File: config.mk
export PLATFORM = asap7
export DESIGN_NAME = detector_arbiter
export DESIGN_NICKNAME = d
export VERILOG_FILES = /design/src/rtl/detector_arbiter.sv
export SDC_FILE = /design/constraint.sdc
export NUM_CORES = 1
export LEC_CHECK = 0
export BUFFER_PORTS_ARGS = -buffer_cell BUFx2_ASAP7_75t_R
export CORE_ASPECT_RATIO = 1.25
export CORE_MARGIN = 3
export CORE_UTILIZATION = 25
export CORNER = TC
export DETAILED_ROUTE_END_ITERATION = 10
export PLACE_DENSITY_LB_ADDON = 0.25
export SYNTH_ARGS = -nofsm -noshare
export SYNTH_HDL_FRONTEND = slang
export SYNTH_SLANG_ARGS = --single-unit
File: constraint.sdc
# times in ps, capacitances in fF
create_clock -name clk -period 290 [get_ports clk]
set_clock_uncertainty 5 [all_clocks]
set_input_delay 14.5 -clock clk [delete_from_list [all_inputs] [get_ports clk]]
set_output_delay 14.5 -clock clk [all_outputs]
set_load 1 [all_outputs]
File: src/rtl/detector_arbiter.sv
// Round-robin scheduler sharing one serial sequence detector among N_REQ lanes.
// Optional early exit on the first detector hit is enabled by defining DETARB_EARLY_EXIT_EN.
module detector_arbiter #(
   parameter int N_REQ     = 4,
   parameter int FRAME_LEN = 8,
   parameter int CNT_W     = 4
) (
   input  logic                       clk,
   input  logic                       rst,
   input  logic [N_REQ-1:0]           req,
   input  logic [N_REQ-1:0]           lane_x,
   output logic [N_REQ-1:0]           grant,
   output logic                       busy,
   output logic                       det_x,
   output logic                       det_rst,
   input  logic                       det_z,
   output logic                       done,
   output logic [$clog2(N_REQ)-1:0]   done_id,
   output logic [CNT_W-1:0]           match_cnt
);

   localparam int IDW = $clog2(N_REQ);
   localparam int BCW = $clog2(FRAME_LEN);

   // Handshake: a lane holds req high until it sees done with its done_id; the grant
   // is taken only in IDLE and stays fixed until REPORT, whatever req does meanwhile.
   typedef enum logic [2:0] {
      S_IDLE   = 3'd0,
      S_CLEAR  = 3'd1,
      S_STREAM = 3'd2,
      S_DRAIN  = 3'd3,
      S_REPORT = 3'd4
   } state_t;

   state_t             r_state;
   state_t             w_next_state;
   logic [N_REQ-1:0]   r_grant;
   logic [IDW-1:0]     r_gnt_idx;
   logic [IDW-1:0]     r_rr;
   logic [BCW-1:0]     r_bit_cnt;
   logic [CNT_W-1:0]   r_hit_cnt;
   logic [IDW-1:0]     r_done_id;
   logic [CNT_W-1:0]   r_match_cnt;
   logic               r_rst_hold;

   logic [IDW-1:0]     w_pick;
   logic               w_last_bit;
   logic               w_sample;
   logic               w_hit;
   logic [CNT_W-1:0]   w_hit_next;

   function automatic logic [IDW-1:0] f_pick(input logic [N_REQ-1:0] r, input logic [IDW-1:0] p);
      logic [IDW-1:0] sel;
      logic           found;
      int             idx;
      sel   = '0;
      found = 1'b0;
      for (int k = 0; k < N_REQ; k++) begin
         idx = int'(p) + k;
         if (idx >= N_REQ) idx = idx - N_REQ;
         if (!found && r[idx]) begin
            found = 1'b1;
            sel   = IDW'(idx);
         end
      end
      return sel;
   endfunction

   assign w_pick     = f_pick(req, r_rr);
   assign w_last_bit = (r_bit_cnt == BCW'(FRAME_LEN - 1));
   // The detector answers one cycle late, so stream cycle 0 carries no result.
   assign w_sample   = ((r_state == S_STREAM) && (r_bit_cnt != '0)) || (r_state == S_DRAIN);
   assign w_hit      = w_sample && det_z;
   assign w_hit_next = (w_hit && (r_hit_cnt != {CNT_W{1'b1}})) ? r_hit_cnt + 1'b1 : r_hit_cnt;

   always_ff @(posedge clk) begin
      if (!rst) r_state <= S_IDLE;
      else      r_state <= w_next_state;
   end

   always_comb begin
      w_next_state = r_state;
      case (r_state)
         S_IDLE:   if (|req) w_next_state = S_CLEAR;
         S_CLEAR:  w_next_state = S_STREAM;
         S_STREAM: begin
`ifdef DETARB_EARLY_EXIT_EN
            if (w_hit)           w_next_state = S_REPORT;
            else if (w_last_bit) w_next_state = S_DRAIN;
`else
            if (w_last_bit)      w_next_state = S_DRAIN;
`endif
         end
         S_DRAIN:  w_next_state = S_REPORT;
         S_REPORT: w_next_state = S_IDLE;
         default:  w_next_state = S_IDLE;
      endcase
   end

   always_ff @(posedge clk) begin
      if (!rst) begin
         r_grant     <= '0;
         r_gnt_idx   <= '0;
         r_rr        <= '0;
         r_bit_cnt   <= '0;
         r_hit_cnt   <= '0;
         r_done_id   <= '0;
         r_match_cnt <= '0;
         r_rst_hold  <= 1'b1;
      end else begin
         r_rst_hold <= 1'b0;
         case (r_state)
            S_IDLE: begin
               if (|req) begin
                  r_grant   <= {{(N_REQ-1){1'b0}}, 1'b1} << w_pick;
                  r_gnt_idx <= w_pick;
               end
            end
            S_CLEAR: begin
               r_bit_cnt <= '0;
               r_hit_cnt <= '0;
            end
            S_STREAM: begin
               r_bit_cnt <= r_bit_cnt + 1'b1;
               r_hit_cnt <= w_hit_next;
            end
            S_DRAIN:  r_hit_cnt <= w_hit_next;
            S_REPORT: r_rr <= (r_gnt_idx == IDW'(N_REQ - 1)) ? '0 : r_gnt_idx + 1'b1;
            default:  ;
         endcase
         // Result registers capture on entry to REPORT so they include the final sample.
         if (w_next_state == S_REPORT) begin
            r_grant     <= '0;
            r_done_id   <= r_gnt_idx;
            r_match_cnt <= w_hit_next;
         end
      end
   end

   always_comb begin
      busy      = (r_state != S_IDLE);
      det_rst   = r_rst_hold || (r_state == S_CLEAR);
      det_x     = (r_state == S_STREAM) ? lane_x[r_gnt_idx] : 1'b0;
      done      = (r_state == S_REPORT);
      grant     = r_grant;
      done_id   = r_done_id;
      match_cnt = r_match_cnt;
   end

endmodule

# --- Yosys cells after proc, flatten, opt, wreduce, memory -nomap -nowiden ---
# Cells that the tools add are included.
totals:
  ff_bits: 25
  latch_bits: 0
  ramBits: 0
  mem_bits_ro: 0
  in_bits: 11
  output_inout_bits: 14
  elab_cells: 92
  n_memories: 0
classes:
  addsub: 10
  n_mul: 0
  div: 0
  magnitude_cmp: 9
  n_eq_ne: 8
  shift: 1
  muxes: 34
  n_bitwise: 1
  reduce_logical: 20
op_table:
  columns: ["op", "count"]
  rows:
  - ["$lt A32 B4 Y1 const B", 4]
  - ["$mux W32", 4]
  - ["$mux W1", 14]
  - ["$pmux W3 S4", 1]
  - ["$sub A3 B3 Y4 const B", 3]
  - ["$bmux W1 S2", 5]
  - ["$mux W2", 5]
  - ["$eq A3 B3 Y1 const B", 3]
  - ["$ge A3 B3 Y1 const B", 3]
  - ["$pmux W4 S2", 1]
  - ["$add A2 B2 Y3 const B", 2]
  - ["$eq A3 B2 Y1 const B", 2]
  - ["$logic_and A1 B1 Y1", 6]
  - ["$mux W3", 2]
  - ["$pmux W3 S2", 1]
  - ["$reduce_bool A3 Y1", 2]
  - ["$add A4 B1 Y4 const B", 1]
  - ["$mux W4", 1]
  - ["$ne A4 B4 Y1 const B", 1]
  - ["$reduce_bool A2 Y1", 2]
  - ["$reduce_or A2 Y1", 2]
  - ["$reduce_or A4 Y1", 1]
  - ["$shl A1 B2 Y4 const A", 1]
  - ["$sub A2 B3 Y4 const B", 1]
  - ["12 further kinds", 15]

# --- Logic depth before layout (Yosys ltp) ---
# Gate-level depths: netlist (run 1).
depth:
  ltp_word: 16
  ltp_mapped: 5
  mapped_depth_nobuf: 4

# --- Least setup slack after synthesis (run 1) ---
# OpenSTA, ideal clock, no wires.
synth_timing:
  kind: "register -> register"
  from: "register r_bit_cnt[0]"
  to: "register r_hit_cnt[2]"
  setup_time_ps: 6.8
  t_arrival_ps: 233.6
  required_time_ps: 278.2
  path_slack_ps: 44.7
  path_stages_with_launch: 6
  n_path_buf: 1
  period_less_slack_ps: 245.3
  path_cell_list: "DFFHQNx1 > AND4x2 > OR5x1 > BUFx6f > OR3x1 > AO33x2"
synth_via:
  elab_chain_cells: 7
synth_rtl:
  columns: ["item", "line", "rtl"]
  rows:
  - ["from (decl)", "40", "logic [BCW-1:0] r_bit_cnt;"]
  - ["from (signal assigned)", "124", "r_bit_cnt <= r_bit_cnt + 1'b1;"]
  - ["$reduce_bool A3 Y1", "72", "assign w_sample = ((r_state == S_STREAM) && (r_bit_cnt != '0)) || (r_state == S_DRAIN);"]
  - ["$logic_and A1 B1 Y1", "72", null]
  - ["$logic_or A1 B1 Y1", "72", null]
  - ["$logic_and A1 B1 Y1", "73", "assign w_hit = w_sample && det_z;"]
  - ["$logic_and A1 B1 Y1", "74", "assign w_hit_next = (w_hit && (r_hit_cnt != {CNT_W{1'b1}})) ? r_hit_cnt + 1'b1 : r_hit_cnt;"]
  - ["$mux W4", "74", null]
  - ["$pmux W4 S2", "112", "case (r_state)"]
  - ["to (signal assigned)", "125", "r_hit_cnt <= w_hit_next;"]
  - ["to (signal assigned)", "127", "S_DRAIN: r_hit_cnt <= w_hit_next;"]
  - ["to (decl)", "41", "logic [CNT_W-1:0] r_hit_cnt;"]
# Every way passes these cells.
# A chain may end at the register's enable or synchronous reset.

# --- Final worst setup path (run 1) ---
layout_timing:
  from: "register r_bit_cnt[1]"
  to: "register r_hit_cnt[2]"
# Same word-level chain as after synthesis.

==> metrics.cfg, run 1 <==
[floorplanning]
fp_rows = 34
die-width_um = 13.7
initial_core_util_pct = 26.4
core_region_area_um2 = 70.4
die_area_um2 = 214
ios = 25
dieHeight_um = 15.6

[power]
totalPowerFinal_mw = 0.257
seq_power_share_pct = 47.9
vdd_ir_drop_max_v = 0.00205
clock_power_share_pct = 17.1
switching_share_pct = 31.5
power_density_nw_per_um2 = 11300
cellInternalPower_mw = 0.176
net-switching-power_mw = 0.0809
share_comb_of_total_power_pct = 35.0
leakagePower_nw = 19.1

[worst_setup_path]
slowest_stage_delay_cp_ps = 74
start_kind = flip-flop
worst_path_dominant_cell_family = simple AND/OR/NAND/NOR gates
timing.setup.critical_path_class = reg2reg
timing.critical_path.arrival_ps = 312
timing.critical_path.to_type = flip-flop
critical_path.cell_chain = AND4x2 > OR5x1 > OR3x1 > AO33x2
critical_path.n_buffers_inverters = 0
critPathMaxFanout = 8
cp_slowest_cell = OR5x1
crit_required_ps = 335

[layout]
finalNetCount = 193
finish.utilization_pct = 32.2
post_route_cells_drive_above_1_share_pct = 38.7
number_of_diodes_added_for_antenna_fixing = 0
area_delta_synth_final_pct = 22.0

[grt]
overall_fraction_of_global_route_tracks_in_use_pct = 2.30
first_global_vias = 1310
grt_first_pass_wirelength_um = 638
grt_max_degree = 17
grt.overflow.total = 0

[clock_tree]
clockRootBuffer = BUFx2
cts.sinks = 25
worstSkewPairLatency_ps = 50
tritoncts = done
clk_pin_slew_ps = 42
largest_buffer_count_on_any_clock_path = 2
cts_made_buffers = 3
cts_htree_levels = 1

[logic_synthesis]
yosysTopAreaCell = DFFHQNx1
yosys_warnings = 1
synthesis.nets = 163
yosys-top-cells-area = DFFHQNx1 (39%), INVx1 (7.3%), OA211x2 (5.6%)
netlist_instances = 152
netlist-cell-type-count = 27
cell_types_with_the_highest_counts_after_synthesis = INVx1 (31), DFFHQNx1 (25), NAND2x1 (10), OA21x2 (10)
async_flop_share_pct = 0
yosys_register_bits = 25
netlist.area_leader.share_pct = 39.2
synth.most_common_cell = INVx1
yosys_most_used_dff = DFFHQNx1
netlist_area_um2 = 18.6
postSynthAreaPerCell_um2 = 0.122
ys_seq_area_share_pct = 39.2

[placement]
gp_congestion = 0.511
detailedPlace.worstSlack_ps = 30.2
detailedPlacementHpwl_um = 328
port_buffers = 24

[sta]
finalSetupViolations = 0
timing_hold_violations_final = 0
number_of_pins_exceeding_their_max_slew_limit_in_the_final_report = 0
timing.hold.ws_ps = 8.93
grt_setup_unrepaired = no
timing.final.crit_share_pct = 92.2
fmax_ghz = 3.74
setup_tns_ps = 0
timing.slew.headroom_pct = 79.0
max_slew.worst_pin.slew_ps = 67.1
timing.final.crit_period_ps = 267
setup_ws_ps = 22.7

[detailed_routing]
detail_route.wirelength_um = 407
num_vias = 1366
drt-initial-drc-count = 29
avgRoutedWirePerCell_um = 1.63
drt-pass1-iter-count = 4
viasPerCell = 5.49
route.antenna.remaining_nets = 0
route.detailed.drc = 0

[run]
maxCapViolations = 0

[run_status]
status = completed

[worst_hold_path]
hold_path_class = in2reg

## worst min-delay path, delay by kind of cell
kind            cells  cell delay, ps
buf+inv             2              38
compound gates      2              32
## cell families (layout without fill, tap and decap cells)
| family | count (synthesis) | after routing | share of synthesized area, % |
|---|---|---|---|
| AOI/OAI and AO/OA | 43 | 43 | 27.0 |
| xor gates and xnor gates | 2 | 2 | 1.73 |
| DFF | 25 | 25 | 39.2 |
| buffers and inverters | 37 | 66 | 10.0 |
| and+or+nand+nor | 45 | 45 | 22.0 |
## per-layer routing
layer / up-vias / wire [um] / GRT usage (%)
M1: 585 / - / -
M2: 720 / 173 / 4.80
M3: 45 / 175 / 4.13
M4: 16 / 39 / 1.41
M5: 0 / 19 / 0.965
M6: 0 / 0 / 0
M7: - / 0 / 0
## state kept, by name, indices dropped and copies added (netlist names)
register    flops
match_cnt       4
r_state         3
r_bit_cnt       3
done_id         2
r_rst_hold      1
r_hit_cnt       4
r_gnt_idx       2
r_rr            2
grant           4
## repair_timing
| item | 4_1_cts | 5_1_grt |
|---|---|---|
| hold endpoints to repair | 8 | 0 |
| gates resized for setup | 0 | 0 |
| hold buffers | 3 | 0 |
| setup buffers | 0 | 0 |
## per-stage QoR
stage          std cells  cell area, um^2
3_3_place_gp         242             22.2
6_report             249             22.7
4_1_cts              249             22.7
2_1_floorplan        152             18.6
3_5_place_dp         242             22.2
5_1_grt              249             22.7
## path summary, 6_finish.rpt
check | from | end | slack (ps) | cells past startpoint
setup / recovery | r_bit_cnt[1]$_SDFFE_PN0P_ | r_hit_cnt[2]$_SDFFE_PN0P_ | 23 | 4
hold / removal | req[3] | grant[2]$_SDFFE_PP0P_ | 9 | 4
setup reg to reg | r_bit_cnt[1]$_SDFFE_PN0P_ | r_hit_cnt[2]$_SDFFE_PN0P_ | 23 | 4
hold reg to reg | match_cnt[1]$_SDFFE_PN0P_ | match_cnt[1]$_SDFFE_PN0P_ | 57 | 2
## final cells by class
type / instances / area (um^2)
multi-input cells: 90 / 9.43
fillers: 345 / 47.7
repair buffers: 31 / 2.32
inverters: 31 / 1.36
well taps: 68 / 1.98
clock buffers: 4 / 0.292
flip-flops and latches: 25 / 7.29
## power groups by stage
stage	clock network [mW]	registers, mW	logic (mW)
after floorplan	0	0.127	0.0702
after global placement	0	0.128	0.0905
after detailed placement	0	0.128	0.0896
after CTS	0.0460	0.123	0.0909
after global routing	0.0481	0.124	0.0960
final	0.0440	0.123	0.0897
## cell usage in the layout, fill, tap and decap left out
cell type / count
AO33x2: 2
OA21x2: 10
OA211x2: 9
NOR2x1: 7
OR3x1: 4
NAND2x1: 10
BUFx3: 4
AO22x1: 3
OAI22x1: 1
XOR2x2: 2
OR4x2: 1
AO21x1: 5
BUFx2: 31
OR5x1: 2
INVx1: 31
OR4x1: 1
OA31x2: 1
AO32x1: 7
OR2x2: 4
OA22x2: 1
AND4x1: 2
DFFHQNx1: 25
OAI21x1: 3
AND4x2: 1
AO221x1: 1
AND3x1: 9
AND2x2: 4
Power figures use the tool's default switching activity.
==> run 2: changes to the inputs <==
--- a/config.mk
+++ b/config.mk
@@ -11,7 +11,7 @@
 export CORE_UTILIZATION = 25
 export CORNER = TC
 export DETAILED_ROUTE_END_ITERATION = 10
-export PLACE_DENSITY_LB_ADDON = 0.25
+export PLACE_DENSITY = 0.55
 export SYNTH_ARGS = -nofsm -noshare
 export SYNTH_HDL_FRONTEND = slang
 export SYNTH_SLANG_ARGS = --single-unit
==> run 2 against run 1 <==
- sequential cell count unchanged
- non-clock buffer count is 2 higher
- worst hold slack got worse by 0.052 ps
- clock power grew 2%
- register-to-register slack better by 14 ps
- critical endpoint is now det_rst
- first-iteration DRC count decreased by 31%
- sequential share of layout area down 0.25 points
- combinational power increased by 2.3%
==> metrics.cfg, run 2 (synthesized netlist as in run 1, its figures left out) <==
[worst_setup_path]
timing.critical_path.from = r_state[1]$_SDFF_PN0_
start_kind = flip-flop
critPathMaxFanout = 7  ; -1
crit_required_ps = 271  ; -64 ps
timing.setup.critical_path_class = reg2out
reg2reg_from = r_bit_cnt[0]$_SDFFE_PN0P_
timing.critical_path.to_type = output pin
timing.critical_path.arrival_ps = 252  ; -60 ps

[sta]
number_of_pins_exceeding_their_max_slew_limit_in_the_final_report = 0  ; unchanged
fmax_ghz = 3.69  ; -1.4%
grt_setup_unrepaired = no
max_slew.worst_pin.slew_ps = 67.5  ; +0.398 ps
timing_hold_violations_final = 0  ; unchanged
timing.final.crit_period_ps = 271  ; +3.74 ps
timing.hold.ws_ps = 8.88  ; -0.0524 ps
setup_tns_ps = 0  ; unchanged
timing.slew.headroom_pct = 78.9  ; -0.12 points
timing.final.crit_share_pct = 93.5  ; +1.3 points
finalSetupViolations = 0  ; unchanged

[detailed_routing]
drt-initial-drc-count = 20  ; -31%
drt-pass1-iter-count = 2  ; -2
avgRoutedWirePerCell_um = 1.66  ; +1.6%
route.antenna.remaining_nets = 0  ; unchanged
num_vias = 1381  ; +1.1%
viasPerCell = 5.50  ; +0.29%
route.detailed.drc = 0  ; unchanged
detail_route.wirelength_um = 417  ; +2.5%

[clock_tree]
clk_pin_slew_ps = 43  ; about the same
clockRootBuffer = BUFx2
cts_made_buffers = 3  ; unchanged
cts.sinks = 25  ; unchanged
post_cts_setup_repair_buffer_count = 0  ; unchanged
worstSkewPairLatency_ps = 51  ; about the same
tritoncts = done
largest_buffer_count_on_any_clock_path = 2  ; unchanged
cts_htree_levels = 1  ; unchanged

[grt]
overall_fraction_of_global_route_tracks_in_use_pct = 2.37  ; +0.069 points
grt.overflow.total = 0  ; unchanged
grt_max_degree = 17  ; unchanged
first_global_vias = 1326  ; +1.2%
grt_first_pass_wirelength_um = 649  ; +1.7%

[placement]
port_buffers = 24  ; unchanged
gp_congestion = 0.513  ; +0.37%
placedInstanceArea_um2 = 22.3  ; +0.79%
detailedPlacementHpwl_um = 341  ; +4.1%

[layout]
layout.cell_area.non_filler_um2 = 22.8  ; +0.77%
fillCellCount = 362  ; +4.9%
finalNetCount = 195  ; +1.0%
number_of_diodes_added_for_antenna_fixing = 0  ; unchanged
area_delta_synth_final_pct = 22.9
post_route_cells_drive_above_1_share_pct = 39.3  ; +0.67 points
finish.utilization_pct = 32.5  ; +0.25 points
final_cell_mix = INVx1 (31), BUFx2 (31), DFFHQNx1 (25), NAND2x1 (10), OA21x2 (10)

[floorplanning]
die-width_um = 13.7  ; unchanged
die_area_um2 = 214  ; unchanged
ios = 25  ; unchanged
core_region_area_um2 = 70.4  ; unchanged
fp_rows = 34  ; unchanged
initial_core_util_pct = 26.4  ; unchanged
dieHeight_um = 15.6  ; unchanged

[power]
seq_power_share_pct = 47.5  ; -0.4 points
power_density_nw_per_um2 = 11400  ; +0.52%
share_comb_of_total_power_pct = 35.3  ; +0.3 points
switching_share_pct = 31.8  ; +0.30 points
cellInternalPower_mw = 0.177  ; +0.85%
leakagePower_nw = 19.4  ; +1.8%
vdd_ir_drop_max_v = 0.00258  ; +26%
clock_power_share_pct = 17.2  ; about the same
net-switching-power_mw = 0.0828  ; +2.3%

[worst_hold_path]
timing.hold.worst.start = req[3]
hold_path_class = in2reg

[run]
maxCapViolations = 0  ; unchanged

[run_status]
status = completed

[run 2: cell types whose count changed in the layout (fill, tap and decap cells not counted), sizes merged]
cell | previous run | this run
BUF | 35 | 37
[run 2: area by class of cell]
class	count	area, um^2	area share (%)
clock buffer	4	0.292	1.28
sequential	25	7.29	31.9
tap	68	1.98	8.68
timing repair buffer	33	2.49	10.9
multi-input combinational	90	9.43	41.3
inverter	31	1.36	5.93
[run 2: timing repair]
item,CTS,global route
gates resized for setup,0,0
hold endpoints to repair,8,0
hold buffers,3,0
[run 2: final timing paths]
kind / cells past startpoint / endpoint / slack, ps
setup reg to reg: 4 / r_hit_cnt[2]$_SDFFE_PN0P_ / 36
hold reg to reg: 2 / match_cnt[1]$_SDFFE_PN0P_ / 57
setup / recovery: 5 / det_rst / 19
hold / removal: 4 / grant[2]$_SDFFE_PP0P_ / 9
[run 2: through the flow]
stage          instances  setup slack, ps  total power [mW]
6_report             251             19.0             0.260
5_1_grt              251             7.67             0.271
4_1_cts              251             18.2             0.262
3_5_place_dp         244             43.7             0.220
3_3_place_gp         244             45.5             0.220
2_1_floorplan        152             44.7             0.197
[run 2: power groups by stage]
stage,sequential (mW),clock (mW),combinational (mW)
after global placement,0.128,0,0.0919
after CTS,0.123,0.0462,0.0928
final,0.123,0.0447,0.0918
after global routing,0.124,0.0494,0.0974
after detailed placement,0.128,0,0.0917
after floorplan,0.127,0,0.0702
[run 2: layer usage]
layer  share of wire, %  vias up  global-route usage, %  wire length (um)
M1                    -      589                      -                 -
M7                    0        -                      0                 0
M5                  2.9        2                  0.816                12
M2                   43      713                   5.02               181
M6                    0        0                      0                 0
M3                   45       65                   4.64               189
M4                  7.9       12                   1.03                33
[run 2: worst max-delay path, stage by stage (launching register included)]
cell and delay, ps:
DFFHQNx1 82, INVx1 19, BUFx3 25, OR3x1 38, NAND2x1 15, BUFx2 21
==> run 3: changes to the inputs <==
--- a/config.mk
+++ b/config.mk
@@ -11,7 +11,6 @@
 export CORE_UTILIZATION = 25
 export CORNER = TC
 export DETAILED_ROUTE_END_ITERATION = 10
-export PLACE_DENSITY = 0.55
 export SYNTH_ARGS = -nofsm -noshare
 export SYNTH_HDL_FRONTEND = slang
 export SYNTH_SLANG_ARGS = --single-unit
==> run 3 against run 2 <==
- die area unchanged
- sequential cell count stayed put
- critical path depth decreased by 1
- core utilization increased by 0.39 points
- final cell count is 0.40% lower
- largest cell class unchanged
- largest power group unchanged
==> metrics.cfg, run 3 (synthesized netlist as in run 1, its figures left out) <==
[run_status]
status = completed

[layout]
finish.utilization_pct = 32.9  ; +0.39 points
area_delta_synth_final_pct = 24.4
fillCellCount = 343  ; -5.2%
finalNetCount = 194  ; -0.51%
post_route_cells_drive_above_1_share_pct = 39.0  ; -0.33 points
final_cell_mix = INVx1 (31), BUFx2 (30), DFFHQNx1 (25), NAND2x1 (10), OA21x2 (10)
mostFrequentLayoutCell = INVx1
number_of_diodes_added_for_antenna_fixing = 0  ; unchanged

[power]
switching_share_pct = 29.2  ; -2.7 points
vdd_ir_drop_max_v = 0.00419  ; +62%
leakagePower_nw = 19.9  ; +2.4%
share_comb_of_total_power_pct = 30.5  ; -4.8 points
clock_power_share_pct = 27.0  ; +9.8 points
power_density_nw_per_um2 = 12600  ; +11%
cellInternalPower_mw = 0.207  ; +17%
net-switching-power_mw = 0.0851  ; +2.9%
seq_power_share_pct = 42.5  ; -5.0 points

[detailed_routing]
route.detailed.drc = 0  ; unchanged
drt-pass1-iter-count = 3  ; +1
drt-initial-drc-count = 15  ; -25%
num_vias = 1405  ; +1.7%
avgRoutedWirePerCell_um = 1.64  ; -1.0%
route.antenna.remaining_nets = 0  ; unchanged
detail_route.wirelength_um = 411  ; -1.4%
viasPerCell = 5.62  ; +2.1%

[run]
maxCapViolations = 0  ; unchanged

[clock_tree]
worstSkewPairLatency_ps = 52  ; +2 ps
clockRootBuffer = BUFx2
cts.sinks = 25  ; unchanged
post_cts_setup_repair_buffer_count = 0  ; unchanged
postCtsResizedCells = 0  ; unchanged
cts_htree_levels = 1  ; unchanged
tritoncts = done
largest_buffer_count_on_any_clock_path = 2  ; unchanged
cts_hold_buffers = 3  ; unchanged
cts_made_buffers = 3  ; unchanged
clk_pin_slew_ps = 48  ; +5 ps

[placement]
gp_congestion = 0.528  ; +2.8%
detailedPlacementHpwl_um = 326  ; -4.3%
port_buffers = 24  ; unchanged

[sta]
grt_setup_unrepaired = no
timing.slew.headroom_pct = 78.7  ; -0.18 points
fmax_ghz = 3.70  ; +0.37%
timing.final.crit_period_ps = 270  ; -0.996 ps
setup_tns_ps = 0  ; unchanged
timing.hold.ws_ps = 4.38  ; -4.50 ps
finalSetupViolations = 0  ; unchanged
timing.final.crit_share_pct = 93.1  ; -0.34 points
timing_hold_violations_final = 0  ; unchanged
max_slew.worst_pin.slew_ps = 68.1  ; +0.563 ps
number_of_pins_exceeding_their_max_slew_limit_in_the_final_report = 0  ; unchanged

[worst_setup_path]
timing.critical_path.to_type = flip-flop
crit_required_ps = 340  ; +69 ps
critPathMaxFanout = 8  ; +1
crit_path_end = r_hit_cnt[2]$_SDFFE_PN0P_
timing.critical_path.from = r_bit_cnt[0]$_SDFFE_PN0P_
r2r_setup_slack_ps = 20  ; -16 ps
cp_slowest_cell = DFFHQNx1
start_kind = flip-flop
timing.setup.critical_path_class = reg2reg
slowest_stage_delay_cp_ps = 78  ; -4 ps
worst-path-stages = 4  ; -1
critical_path.n_buffers_inverters = 0  ; -3
reg2reg_from = r_bit_cnt[0]$_SDFFE_PN0P_
critical_path.cell_chain = AND4x2 > OR5x1 > OR3x1 > AO33x2
timing.critical_path.arrival_ps = 320  ; +68 ps
worst_path_dominant_cell_family = simple AND/OR/NAND/NOR gates
worst_r2r_path_depth = 4  ; unchanged
regToRegEndpoint = r_hit_cnt[2]$_SDFFE_PN0P_

[grt]
grt.overflow.total = 0  ; unchanged
grt_first_pass_wirelength_um = 636  ; -2.0%
overall_fraction_of_global_route_tracks_in_use_pct = 2.30  ; -0.075 points
grt_max_degree = 17  ; unchanged
first_global_vias = 1329  ; +0.23%

[floorplanning]
dieHeight_um = 15.6  ; unchanged
fp_rows = 34  ; unchanged
die_area_um2 = 214  ; unchanged
initial_core_util_pct = 26.4  ; unchanged
ios = 25  ; unchanged
core_region_area_um2 = 70.4  ; unchanged
die-width_um = 13.7  ; unchanged

[worst_hold_path]
hold_path_class = in2reg

-- run 3: changes by cell type in the layout (fill, tap and decap cells not counted), sizes merged --
cell / before / now
BUF: 37 / 36
-- run 3: how the worst min path moves through the flow --
stage	slack (ps)	startpoint	cells after the start	to
after floorplan	9	rst	1	r_rst_hold$_DFF_P_
after global placement	53	req[1]	3	grant[2]$_SDFFE_PP0P_
after detailed placement	53	req[1]	3	grant[0]$_SDFFE_PP0P_
after CTS	4	req[3]	4	grant[0]$_SDFFE_PP0P_
after global routing	4	req[3]	4	grant[0]$_SDFFE_PP0P_
final	4	req[3]	4	grant[0]$_SDFFE_PP0P_
-- run 3: worst min-delay path: cells and delay by family --
family	cells	cell delay [ps]
AO/OA/AOI/OAI	2	32
buffers and inverters	2	38
-- run 3: metal layers --
metal | part of all wire, % | track usage (%) | wire length (um) | vias to the layer above
M1 | - | - | - | 587
M2 | 39 | 4.53 | 160 | 738
M3 | 46 | 4.45 | 190 | 66
M4 | 8.8 | 1.30 | 36 | 14
M5 | 5.6 | 0.946 | 23 | 0
M6 | 0 | 0 | 0 | 0
M7 | 0 | 0 | 0 | -
-- run 3: power groups by stage --
stage                     combinational (mW)  clock [mW]  sequential [mW]
after floorplan                       0.0702           0            0.127
after detailed placement              0.0892           0            0.129
after CTS                             0.0904      0.0799            0.124
after global placement                0.0895           0            0.129
final                                 0.0891      0.0789            0.124
after global routing                  0.0949      0.0818            0.125
-- run 3: stage by stage --
stage,power (mW),cell area [um^2],worst slack [ps],instances
after floorplan,0.197,18.6,44.7,152
after global placement,0.219,22.2,29.3,243
after detailed placement,0.218,22.2,27.1,243
after CTS,0.295,23.1,16.9,250
after global routing,0.302,23.1,7.09,250
final,0.292,23.1,20.0,250
-- run 3: layout make-up --
class,count,area [um^2],area share [%]
flip-flops and latches,25,7.29,31.5
multi-input cells,90,9.43,40.8
repair buffers,32,2.41,10.4
well taps,68,1.98,8.58
inverters,31,1.36,5.86
clock buffers,4,0.656,2.84
